<file path="config.mk">
export PLATFORM = ihp-sg13g2
export DESIGN_NAME = ifu_line_server_flat
export DESIGN_NICKNAME = d
export VERILOG_FILES = /design/src/rtl/ifu_line_server_if.sv /design/src/rtl/ifu_line_server.sv /design/src/flat_wrapper.sv
export SDC_FILE = /design/constraint.sdc
export NUM_CORES = 1
export LEC_CHECK = 0
export ABC_CLOCK_PERIOD_IN_PS = 1900
export BUFFER_PORTS_ARGS = -buffer_cell sg13g2_buf_2
export CAP_MARGIN = 30
export CORE_ASPECT_RATIO = 0.75
export CORE_UTILIZATION = 40
export DETAILED_ROUTE_END_ITERATION = 6
export PLACE_DENSITY_LB_ADDON = 0.1
export SLEW_MARGIN = 40
export SYNTH_ARGS = -nofsm -noshare
export SYNTH_HDL_FRONTEND = slang
export SYNTH_SLANG_ARGS = --single-unit
</file>
<file path="constraint.sdc">
create_clock -name clk_i -period 1.9 [get_ports clk_i]
set_input_delay 0.285 -clock clk_i [delete_from_list [all_inputs] [get_ports clk_i]]
set_output_delay 0.285 -clock clk_i [all_outputs]
set_load 0.02 [all_outputs]
</file>
<file path="src/rtl/ifu_line_server_if.sv">
// IFU request/response and instruction-memory beat handshakes.
// slave: the line server; master: the IFU plus memory side.
interface ifu_line_server_if #(
    parameter int XLEN   = 64,
    parameter int LINE_W = 128,
    parameter int BUS_W  = 64
);
    logic              flush_i;
    logic              read_req_i;
    logic [XLEN-1:0]   pc_i;
    logic              read_done_o;
    logic [LINE_W-1:0] line_o;
    logic [XLEN-1:0]   line_pc_o;
    logic              except_o;
    logic [1:0]        except_code_o;
    logic              mem_req_valid_o;
    logic              mem_req_ready_i;
    logic [XLEN-1:0]   mem_req_addr_o;
    logic              mem_ans_valid_i;
    logic              mem_ans_ready_o;
    logic [BUS_W-1:0]  mem_ans_data_i;
    logic              mem_ans_err_i;

    modport slave (
        input  flush_i, read_req_i, pc_i,
        input  mem_req_ready_i, mem_ans_valid_i,
        input  mem_ans_data_i, mem_ans_err_i,
        output read_done_o, line_o, line_pc_o,
        output except_o, except_code_o,
        output mem_req_valid_o, mem_req_addr_o,
        output mem_ans_ready_o
    );

    modport master (
        output flush_i, read_req_i, pc_i,
        output mem_req_ready_i, mem_ans_valid_i,
        output mem_ans_data_i, mem_ans_err_i,
        input  read_done_o, line_o, line_pc_o,
        input  except_o, except_code_o,
        input  mem_req_valid_o, mem_req_addr_o,
        input  mem_ans_ready_o
    );
endinterface

</file>
<file path="src/rtl/ifu_line_server.sv">
// Fetches an aligned instruction line in BUS_W beats for the IFU.
// Define IFU_LINE_REUSE_EN to serve repeat requests from the last line.
module ifu_line_server #(
    parameter int XLEN   = 64,
    parameter int LINE_W = 128,
    parameter int BUS_W  = 64
) (
    input logic clk_i,
    input logic rst_ni,
    ifu_line_server_if.slave bus
);
    localparam int BEATS      = LINE_W / BUS_W;
    localparam int LINE_BYTES = LINE_W / 8;
    localparam int OFF_W      = $clog2(LINE_BYTES);
    localparam int KW         = (BEATS > 1) ? $clog2(BEATS) : 1;

    localparam logic [KW-1:0]   K_LAST = KW'(BEATS - 1);
    localparam logic [XLEN-1:0] STEP   = XLEN'(BUS_W / 8);
    localparam logic [XLEN-1:0] ALIGN  = {XLEN{1'b1}} << OFF_W;
    localparam logic [1:0]      EXC_NONE   = 2'd0;
    localparam logic [1:0]      EXC_ACCESS = 2'd2;

    typedef enum logic [2:0] {
        IDLE, ADDR, DATA, DONE, DRAIN
    } state_t;

    state_t            state;
    logic [KW-1:0]     k;
    logic [XLEN-1:0]   base;
    logic [LINE_W-1:0] acc_line;
    logic [LINE_W-1:0] fill;
    logic [XLEN-1:0]   pc_al;
    logic              done_q;
    logic              req_vld;
    logic              ans_rdy;
    logic              exc;
    logic [1:0]        code;
    logic [LINE_W-1:0] line;
    logic [XLEN-1:0]   line_pc;
    logic [XLEN-1:0]   addr;
`ifdef IFU_LINE_REUSE_EN
    logic              line_vld;
`endif

    assign pc_al = bus.pc_i & ALIGN;

    // Later beats stay zero from the clear at accept, so an error
    // beat leaves the rest of the line zeroed.
    always_comb begin
        fill = acc_line;
        fill[int'(k)*BUS_W +: BUS_W] = bus.mem_ans_data_i;
    end

    always_ff @(posedge clk_i or negedge rst_ni) begin
        if (!rst_ni) begin
            state    <= IDLE;
            k        <= '0;
            base     <= '0;
            acc_line <= '0;
            done_q   <= 1'b0;
            req_vld  <= 1'b0;
            ans_rdy  <= 1'b0;
            exc      <= 1'b0;
            code     <= EXC_NONE;
            line     <= '0;
            line_pc  <= '0;
            addr     <= '0;
`ifdef IFU_LINE_REUSE_EN
            line_vld <= 1'b0;
`endif
        end else begin
            done_q <= 1'b0;
            if (bus.flush_i) begin
                exc     <= 1'b0;
                code    <= EXC_NONE;
                req_vld <= 1'b0;
`ifdef IFU_LINE_REUSE_EN
                line_vld <= 1'b0;
`endif
                // An accepted address still owes one answer: drain it.
                unique case (state)
                    ADDR: begin
                        state   <= bus.mem_req_ready_i ? DRAIN : IDLE;
                        ans_rdy <= bus.mem_req_ready_i;
                    end
                    DATA, DRAIN: begin
                        state   <= bus.mem_ans_valid_i ? IDLE : DRAIN;
                        ans_rdy <= ~bus.mem_ans_valid_i;
                    end
                    default: state <= IDLE;
                endcase
            end else begin
                unique case (state)
                    IDLE: if (bus.read_req_i) begin
                        base     <= pc_al;
                        k        <= '0;
                        acc_line <= '0;
`ifdef IFU_LINE_REUSE_EN
                        if (line_vld && pc_al == line_pc) begin
                            state  <= DONE;
                            done_q <= 1'b1;
                        end else begin
                            state   <= ADDR;
                            req_vld <= 1'b1;
                            addr    <= pc_al;
                        end
`else
                        state   <= ADDR;
                        req_vld <= 1'b1;
                        addr    <= pc_al;
`endif
                    end
                    ADDR: if (bus.mem_req_ready_i) begin
                        state   <= DATA;
                        req_vld <= 1'b0;
                        ans_rdy <= 1'b1;
                    end
                    DATA: if (bus.mem_ans_valid_i) begin
                        ans_rdy <= 1'b0;
                        if (bus.mem_ans_err_i || k == K_LAST) begin
                            state   <= DONE;
                            done_q  <= 1'b1;
                            line    <= fill;
                            line_pc <= base;
                            exc     <= bus.mem_ans_err_i;
                            code    <= bus.mem_ans_err_i ? EXC_ACCESS : EXC_NONE;
`ifdef IFU_LINE_REUSE_EN
                            line_vld <= ~bus.mem_ans_err_i;
`endif
                        end else begin
                            acc_line <= fill;
                            k        <= k + 1'b1;
                            addr     <= addr + STEP;
                            req_vld  <= 1'b1;
                            state    <= ADDR;
                        end
                    end
                    DONE: state <= IDLE;
                    DRAIN: if (bus.mem_ans_valid_i) begin
                        state   <= IDLE;
                        ans_rdy <= 1'b0;
                    end
                    default: state <= IDLE;
                endcase
            end
        end
    end

    // A flush landing on the DONE cycle must swallow the pulse.
    assign bus.read_done_o     = done_q & ~bus.flush_i;
    assign bus.line_o          = line;
    assign bus.line_pc_o       = line_pc;
    assign bus.except_o        = exc;
    assign bus.except_code_o   = code;
    assign bus.mem_req_valid_o = req_vld;
    assign bus.mem_req_addr_o  = addr;
    assign bus.mem_ans_ready_o = ans_rdy;
endmodule

</file>
<file path="src/flat_wrapper.sv">
// flat-port wrapper written by rule: the top's interface ports become plain ports
module ifu_line_server_flat 
#(
    parameter int XLEN   = 64,
    parameter int LINE_W = 128,
    parameter int BUS_W  = 64
)
  (clk_i, rst_ni, bus_flush_i, bus_read_req_i, bus_pc_i, bus_mem_req_ready_i, bus_mem_ans_valid_i, bus_mem_ans_data_i, bus_mem_ans_err_i, bus_read_done_o, bus_line_o, bus_line_pc_o, bus_except_o, bus_except_code_o, bus_mem_req_valid_o, bus_mem_req_addr_o, bus_mem_ans_ready_o);
  ifu_line_server_if #(.XLEN(XLEN), .LINE_W(LINE_W), .BUS_W(BUS_W)) bus_i ();
  input logic clk_i;
  input logic rst_ni;
  input wire logic [$bits(bus_i.flush_i)-1:0] bus_flush_i;
  input wire logic [$bits(bus_i.read_req_i)-1:0] bus_read_req_i;
  input wire logic [$bits(bus_i.pc_i)-1:0] bus_pc_i;
  input wire logic [$bits(bus_i.mem_req_ready_i)-1:0] bus_mem_req_ready_i;
  input wire logic [$bits(bus_i.mem_ans_valid_i)-1:0] bus_mem_ans_valid_i;
  input wire logic [$bits(bus_i.mem_ans_data_i)-1:0] bus_mem_ans_data_i;
  input wire logic [$bits(bus_i.mem_ans_err_i)-1:0] bus_mem_ans_err_i;
  output wire logic [$bits(bus_i.read_done_o)-1:0] bus_read_done_o;
  output wire logic [$bits(bus_i.line_o)-1:0] bus_line_o;
  output wire logic [$bits(bus_i.line_pc_o)-1:0] bus_line_pc_o;
  output wire logic [$bits(bus_i.except_o)-1:0] bus_except_o;
  output wire logic [$bits(bus_i.except_code_o)-1:0] bus_except_code_o;
  output wire logic [$bits(bus_i.mem_req_valid_o)-1:0] bus_mem_req_valid_o;
  output wire logic [$bits(bus_i.mem_req_addr_o)-1:0] bus_mem_req_addr_o;
  output wire logic [$bits(bus_i.mem_ans_ready_o)-1:0] bus_mem_ans_ready_o;
  assign bus_i.flush_i = bus_flush_i;
  assign bus_i.read_req_i = bus_read_req_i;
  assign bus_i.pc_i = bus_pc_i;
  assign bus_i.mem_req_ready_i = bus_mem_req_ready_i;
  assign bus_i.mem_ans_valid_i = bus_mem_ans_valid_i;
  assign bus_i.mem_ans_data_i = bus_mem_ans_data_i;
  assign bus_i.mem_ans_err_i = bus_mem_ans_err_i;
  assign bus_read_done_o = bus_i.read_done_o;
  assign bus_line_o = bus_i.line_o;
  assign bus_line_pc_o = bus_i.line_pc_o;
  assign bus_except_o = bus_i.except_o;
  assign bus_except_code_o = bus_i.except_code_o;
  assign bus_mem_req_valid_o = bus_i.mem_req_valid_o;
  assign bus_mem_req_addr_o = bus_i.mem_req_addr_o;
  assign bus_mem_ans_ready_o = bus_i.mem_ans_ready_o;
  ifu_line_server #(.XLEN(XLEN), .LINE_W(LINE_W), .BUS_W(BUS_W)) u_core (.clk_i(clk_i), .rst_ni(rst_ni), .bus(bus_i));
endmodule
</file>
==> metrics.md, run 1 <==
| Metric | Value |
|---|---|
| RSZ-0062 raised after global routing | no |
| Synth top area cells | dfrbpq_1, a21oi_1, mux2_1, nor2b_1, nor2_1 |
| Synth area leader | dfrbpq_1 |
| Worst-path clk slew | 20 ps |
| Detail Route Antenna Nets | 0 |
| Clock sinks | 445 |
| RePlAce Congestion | 0.508 |
| CP max stage cell | dfrbpq_1 |
| Clock latency on the worst-skew pair | 300 ps |
| Sequential fraction of the synthesis area | 0.607 |
| Synth Register Bits | 445 |
| I/O Buffers | 384 |
| Area grow syn2layout | 21.3% |
| Post-DP Area | 40600 um2 |
| Yosys top cell area share | 0.607 |
| Layout cell share with drive strength beyond 1 | 0.206 |
| Ant diodes | 0 |
| Slew Viols, Final | 0 |
| FF-to-FF path depth | 8 |
| Status | complete, no violations |
| Post-route DRC | 0 |
| Synth cell types | 34 |
| Chip width | 381 um |
| Tap Cells | 0 |
| Number of placement rows | 68 |
| Slowest stage delay, CP | 220 ps |
| Total power | 31900 uW |
| Initial core utilization | 0.404 |
| CP top delay family | simple AND/OR/NAND/NOR gates |
| Largest net degree at the start of global routing | 9 |
| TritonCTS clock tree | done |
| Die height | 295 um |
| Setup crit start | u_core.bus.mem_req_addr_o[4] |
| Synth Cell Area | 35900 um2 |
| Setup_tns | 0 ps |
| Grt total ovfl | 0 |
| Most common cell after layout, fill and taps aside | dfrbpq_1 |
| Syn avg cell area | 18.7 um2 |
| Hpwl dp | 68100 um |
| Post-cts hold buffer count | 0 |
| Endpoints failing setup | 0 |
| Most frequent cells in the layout | dfrbpq_1, buf_2, a21oi_1 |
| Maxcap violations | 0 |
| GRT Overall Usage | 0.0964 |
| Ports | 397 |
| Worst Clk Skew | 9.14 ps |
| Initial antenna violation count | 0 |
| Vias in the first global route | 16600 |
| Crit-path most repeated cell | nand4_1 |
| CTS buffer count | 65 |
| FF-to-FF End | u_core.bus.mem_req_addr_o[50] |
| Worst Hold Class | in -> reg |
| Yosys Warn Count | 1 |
| Core area | 88800 um2 |
| Final Hold Viols | 0 |
| Reg2Reg Launch Point | u_core.bus.mem_req_addr_o[4] |
| Design area | 43600 um2 |
| H-tree depth | 3 |
| Type of the worst setup path | reg -> reg |
| Crit share post-route | 0.914 |
| Routed wire length | 85300 um |
| Iteration-0 DRC Markers | 884 |
| Max VDD drop | 10.8 mV |
| Vias per cell | 6.27 |
| Postcts setup bufs | 0 |
| Leak | 3.10 uW |
| Final net count | 2666 |
| CP cell instances | nand4_1 -> nor4_1 -> buf_2 -> nand4_1 -> buf_1 -> or2_1 -> nor4_2 -> or3_1 |
| Max-slew headroom | 0.867 |
| Final min period | 1740 ps |
| PD cells | 732 nW/um2 |
| Startpoint types | flop |
| Main flop type after synthesis | dfrbpq_1 |
| Cells after Synth | 1919 |
| Global-route wire length before repair | 126000 um |
| Worst endpoint data arrival time | 1910 ps |
| CP Data Required Time | 2080 ps |
| Total number of vias | 15900 |
| Gates resized, CTS repair | 0 |
| Worst-path fanout max | 8 |
| Die area | 112000 um2 |
| CP Capture Point | u_core.bus.mem_req_addr_o[50] |
| Routed WL per cell | 33.7 um |
| CTS Buffer Depth | 3 |
| Root Driver | buf_16 |
| WP buf/inv | 2 |
| Worst-margin pin slew | 333 ps |
| Reg2reg setup slack | 160 ps |
| DRT Pass-1 Iters | 5 |
| Crit. End Element | flop |
| Achievable Freq | 0.576 GHz |
| Max-fanout violation count | 0 |
| Stages on worst setup path | 8 |
## layer usage
| layer | wire length (um) | vias up | share of wire | global-route usage |
|---|---|---|---|---|
| Metal1 | - | 8168 | - | - |
| Metal2 | 46700 | 7435 | 0.55 | 0.237 |
| Metal3 | 37100 | 252 | 0.44 | 0.155 |
| Metal4 | 1400 | 10 | 0.016 | 0.000565 |
| Metal5 | 59 | - | 0.00069 | 0 |
## synth_stat cells, types with 7 or more instances
cell      instances
nor3_1           41
buf_2            48
nor2_1          164
a21o_1           13
or3_1            11
nor2b_1         134
and2_1           79
nand2_1          49
or2_1             7
mux2_1          110
nand3_1          43
o21ai_1          69
and4_1            9
nor4_1           22
a22oi_1          89
inv_1            97
buf_1           103
nand4_1          23
dfrbpq_1        445
buf_4             7
a21oi_1         301
nand2b_1         12
## metrics by stage
step / hold slack (ps) / std cells / utilization / setup WS, ps
6_report: 188 / 2530 / 0.491 / 162
5_1_grt: 126 / 2530 / 0.491 / 11.2
4_1_cts: 120 / 2530 / 0.491 / 176
3_5_place_dp: 262 / 2464 / 0.457 / 215
3_3_place_gp: 261 / 2464 / 0.457 / 201
2_1_floorplan: 252 / 1926 / - / 358
## worst reg2reg max path: stages (launching register included)
cell and delay [ps]:
dfrbpq_1 220, nand4_1 210, nor4_1 200, buf_2 150, nand4_1 170, buf_1 210
or2_1 210, nor4_2 130, or3_1 110
## where the power goes
group	total, uW	internal [uW]	switching [uW]
logic	6210	2560	3650
registers	17900	16600	1320
clock network	7770	5010	2760
total	31900	24200	7730
## area by class of cell
class,instances,area [um2]
Multi-Input combinational cell,1212,12200
Clock buffer,66,2970
Inverter,97,528
Timing Repair Buffer,702,6060
Sequential cell,445,21800
Fill cell,5082,45200
Tie cell,8,58.1
## registers in the layout, indices dropped and copies added (netlist names)
signal                      cells
u_core.acc_line               128
u_core.base                    60
u_core.bus.except_code_o        1
u_core.bus.line_o             128
u_core.bus.line_pc_o           60
u_core.bus.mem_ans_ready_o      1
u_core.bus.mem_req_addr_o      61
u_core.bus.mem_req_valid_o      1
u_core.done_q                   1
u_core.k                        1
u_core.state                    3
## worst min path at each step
| stage | start | end | slack [ps] | cells past startpoint |
|---|---|---|---|---|
| after global placement | u_core.acc_line[94] | u_core.acc_line[94] | 260 | 1 |
| after floorplan | u_core.acc_line[100] | u_core.acc_line[100] | 250 | 1 |
| final | bus_mem_ans_data_i[21] | u_core.acc_line[21] | 190 | 3 |
| after CTS | bus_mem_ans_data_i[59] | u_core.acc_line[59] | 120 | 3 |
| after global routing | bus_pc_i[9] | u_core.base[9] | 130 | 2 |
| after detailed placement | u_core.acc_line[126] | u_core.acc_line[126] | 260 | 1 |
## logic make-up after synthesis
group | share of synthesized area
AND/OR/NAND/NOR | 0.156
multiplexers | 0.0556
other | 0.000202
buffers and inverters | 0.0544
AO/OA/AOI/OAI | 0.127
flip-flops | 0.607
Power figures use the tool's default switching activity.
==> run 2: changes to the inputs <==
Settings changed: SETUP_SLACK_MARGIN set to 0.5.
==> run 2 against run 1 <==
  * Sequential share of layout area fell by 1.9 points
  * Combinational power is 4.3% higher
  * Hold slack got worse by 5.0 ps
  * Highest routed layer unchanged
  * Sequential power about the same
  * Sequential cell count did not move
  * Wire length increased by 2.8%
  * Maximum frequency up 11%
  * Worst setup slack better by 170 ps
  * Global-route usage is 0.23 points higher
  * Cell count up 4.2%
  * Clock skew is 1.7 ps higher
==> metrics.md, run 2 (synthesized netlist as in run 1, its figures left out) <==
| Metric | Value |
|---|---|
| Worst endpoint data arrival time | 1750 ps (-160 ps) |
| Crit share post-route | 0.827 (-0.0880) |
| Final min period | 1570 ps (-167 ps) |
| Multi-input gate area | 12500 um2 (+2.4%) |
| CP Data Required Time | 2080 ps (about the same) |
| Final Hold Viols | 0 (unchanged) |
| Routed WL per cell | 33.3 um (-1.3%) |
| Ports | 397 (unchanged) |
| Die height | 295 um (unchanged) |
| Logic pwr share | 0.201 (+0.006) |
| Worst-path clk slew | 30 ps (about the same) |
| Fillers | 4945 (-2.7%) |
| Routed length on Metal4 | 2280 um (+63%) |
| TritonCTS clock tree | done |
| Metal2 WL | 47600 um (+1.8%) |
| Internal | 24400 uW (+0.89%) |
| CTS Buffer Depth | 3 (unchanged) |
| Grt total ovfl | 0 (unchanged) |
| GRT Overall Usage | 0.0986 (+0.00228) |
| Initial antenna violation count | 0 (unchanged) |
| Clock sinks | 445 (unchanged) |
| Max VDD drop | 16.8 mV (+56%) |
| Status | complete, no violations |
| Detail Route Antenna Nets | 0 (unchanged) |
| Endpoints failing setup | 0 (unchanged) |
| Crit. End Element | flop |
| H-tree depth | 3 (unchanged) |
| Hpwl dp | 68400 um (+0.47%) |
| Seq. cell area | 21900 um2 (+0.27%) |
| I/O Buffers | 384 (unchanged) |
| Worst Clk Skew | 10.9 ps (+1.72 ps) |
| Worst Hold Class | in -> reg |
| Leak | 3.03 uW (-2.4%) |
| Tap Cells | 0 (unchanged) |
| DRT Pass-1 Iters | 5 (unchanged) |
| Vias per cell | 6.27 (about the same) |
| Largest net degree at the start of global routing | 9 (unchanged) |
| Slowest stage delay, CP | 200 ps (-20 ps) |
| Layout cell share with drive strength beyond 1 | 0.263 (+0.0571) |
| Setup_tns | 0 ps (unchanged) |
| Type of the worst setup path | reg -> reg |
| Initial core utilization | 0.404 (unchanged) |
| Root Driver | buf_16 |
| Total power | 32200 uW (+0.93%) |
| Reg power frac | 0.558 (-0.004) |
| CP cell instances | nand3_1 -> nor4_2 -> buf_2 -> nand4_1 -> buf_4 -> or2_2 -> o21ai_1 -> a21o_1 |
| Most frequent cells in the layout | buf_2, dfrbpq_1, a21oi_1 |
| Total number of vias | 16500 (+4.2%) |
| PD cells | 709 nW/um2 (-3.1%) |
| Die area | 112000 um2 (unchanged) |
| Area grow syn2layout | 26.4% |
| RePlAce Congestion | 0.508 (-0.12%) |
| Post-route DRC | 0 (unchanged) |
| Vias in the first global route | 17100 (+2.7%) |
| Ant diodes | 0 (unchanged) |
| Startpoint types | flop |
| Number of placement rows | 68 (unchanged) |
| CTS buffer count | 65 (unchanged) |
| Highest routed metal layer | Metal5 |
| Max-fanout violation count | 0 (unchanged) |
| Most common cell after layout, fill and taps aside | buf_2 |
| Worst-path fanout max | 7 (-1) |
| Final net count | 2771 (+3.9%) |
| RSZ-0062 raised after global routing | yes |
| Core area | 88800 um2 (unchanged) |
| Sw Ratio | 0.242 (+0.000301) |
| Slew Viols, Final | 0 (unchanged) |
| Max-slew headroom | 0.872 (+0.00481) |
| CP max stage cell | dfrbpq_2 |
| NetSw | 7810 uW (+1.1%) |
| Maxcap violations | 0 (unchanged) |
| Routed wire length | 87700 um (+2.8%) |
| Achievable Freq | 0.637 GHz (+11%) |
| Worst Setup Slack post-DPL | 123 ps (-92.1 ps) |
| Clock latency on the worst-skew pair | 300 ps (about the same) |
| WL Metal3 | 37700 um (+1.6%) |
| Fin util | 0.511 (+0.0204) |
| Final worst setup slack | 330 ps (+167 ps) |
| Worst-margin pin slew | 321 ps (-12.1 ps) |
| Clk pwr share | 0.241 (-0.003) |
| Global-route wire length before repair | 129000 um (+2.2%) |
| Iteration-0 DRC Markers | 971 (+9.8%) |
| Chip width | 381 um (unchanged) |
[run 2: cell count changes in the layout (fill, tap and decap cells not counted), moves of 8 or more]
cell / delta
buf_1: +12
buf_2: +52
buf_4: +15
buf_8: +23
dfrbpq_1: -32
dfrbpq_2: +32
nand2_1: -8
nand2_2: +8
nor3_1: -9
nor3_2: +9
nor4_1: -14
nor4_2: +14
[run 2: cell type report]
cell class                      instances  area share
Multi-Input combinational cell       1212       0.275
Tie cell                                8     0.00128
Timing Repair Buffer                  807       0.166
Sequential cell                       445       0.482
Inverter                               97      0.0116
Clock buffer                           66      0.0655
[run 2: worst max-delay path, delay by kind of cell, from the launching register on]
| family | cells | cell delay [ps] |
|---|---|---|
| and+or+nand+nor | 4 | 700 |
| buffers and inverters | 2 | 310 |
| AOI/OAI and AO/OA | 2 | 240 |
| DFF | 1 | 200 |
[run 2: final timing paths]
check | slack (ps) | cells after the start | endpoint | from
max in group asynchronous | 910 | 4 | u_core.acc_line[92] | rst_ni
hold reg to reg | 270 | 1 | u_core.acc_line[74] | u_core.acc_line[74]
min in group asynchronous | 260 | 1 | u_core.base[44] | rst_ni
hold / removal | 180 | 3 | u_core.acc_line[48] | bus_mem_ans_data_i[48]
setup / recovery | 330 | 8 | u_core.bus.mem_req_addr_o[49] | u_core.bus.mem_req_addr_o[28]
setup reg to reg | 330 | 8 | u_core.bus.mem_req_addr_o[49] | u_core.bus.mem_req_addr_o[28]
[run 2: power by group through the flow]
stage	Combinational (uW)	Sequential (uW)	Clock, uW
finish	6480	18000	7760
global route	7080	18200	8170
CTS	6450	18000	7820
detailed placement	6250	18100	0
global placement	6210	18000	0
floorplan	2200	18900	0
[run 2: metrics by stage]
stage	std cells	hold slack [ps]	area [um2]
after global placement	2467	261	40800
after CTS	2607	117	44700
after floorplan	1926	252	36000
after detailed placement	2469	263	40800
final	2635	183	45400
after global routing	2635	115	45400
[run 2: layer usage]
layer | GRT usage | up-vias
Metal1 | - | 8393
Metal2 | 0.245 | 7792
Metal3 | 0.157 | 337
Metal4 | 0.00102 | 12
Metal5 | 0 | -
[run 2: timing repair]
action,in CTS,in global routing
gates cloned,0,0
pin swaps,41,45
endpoints found under the setup margin,419,332
hold buffers,0,0
setup buffers,72,28
endpoints found under the hold margin,0,0
gates resized for setup,93,97
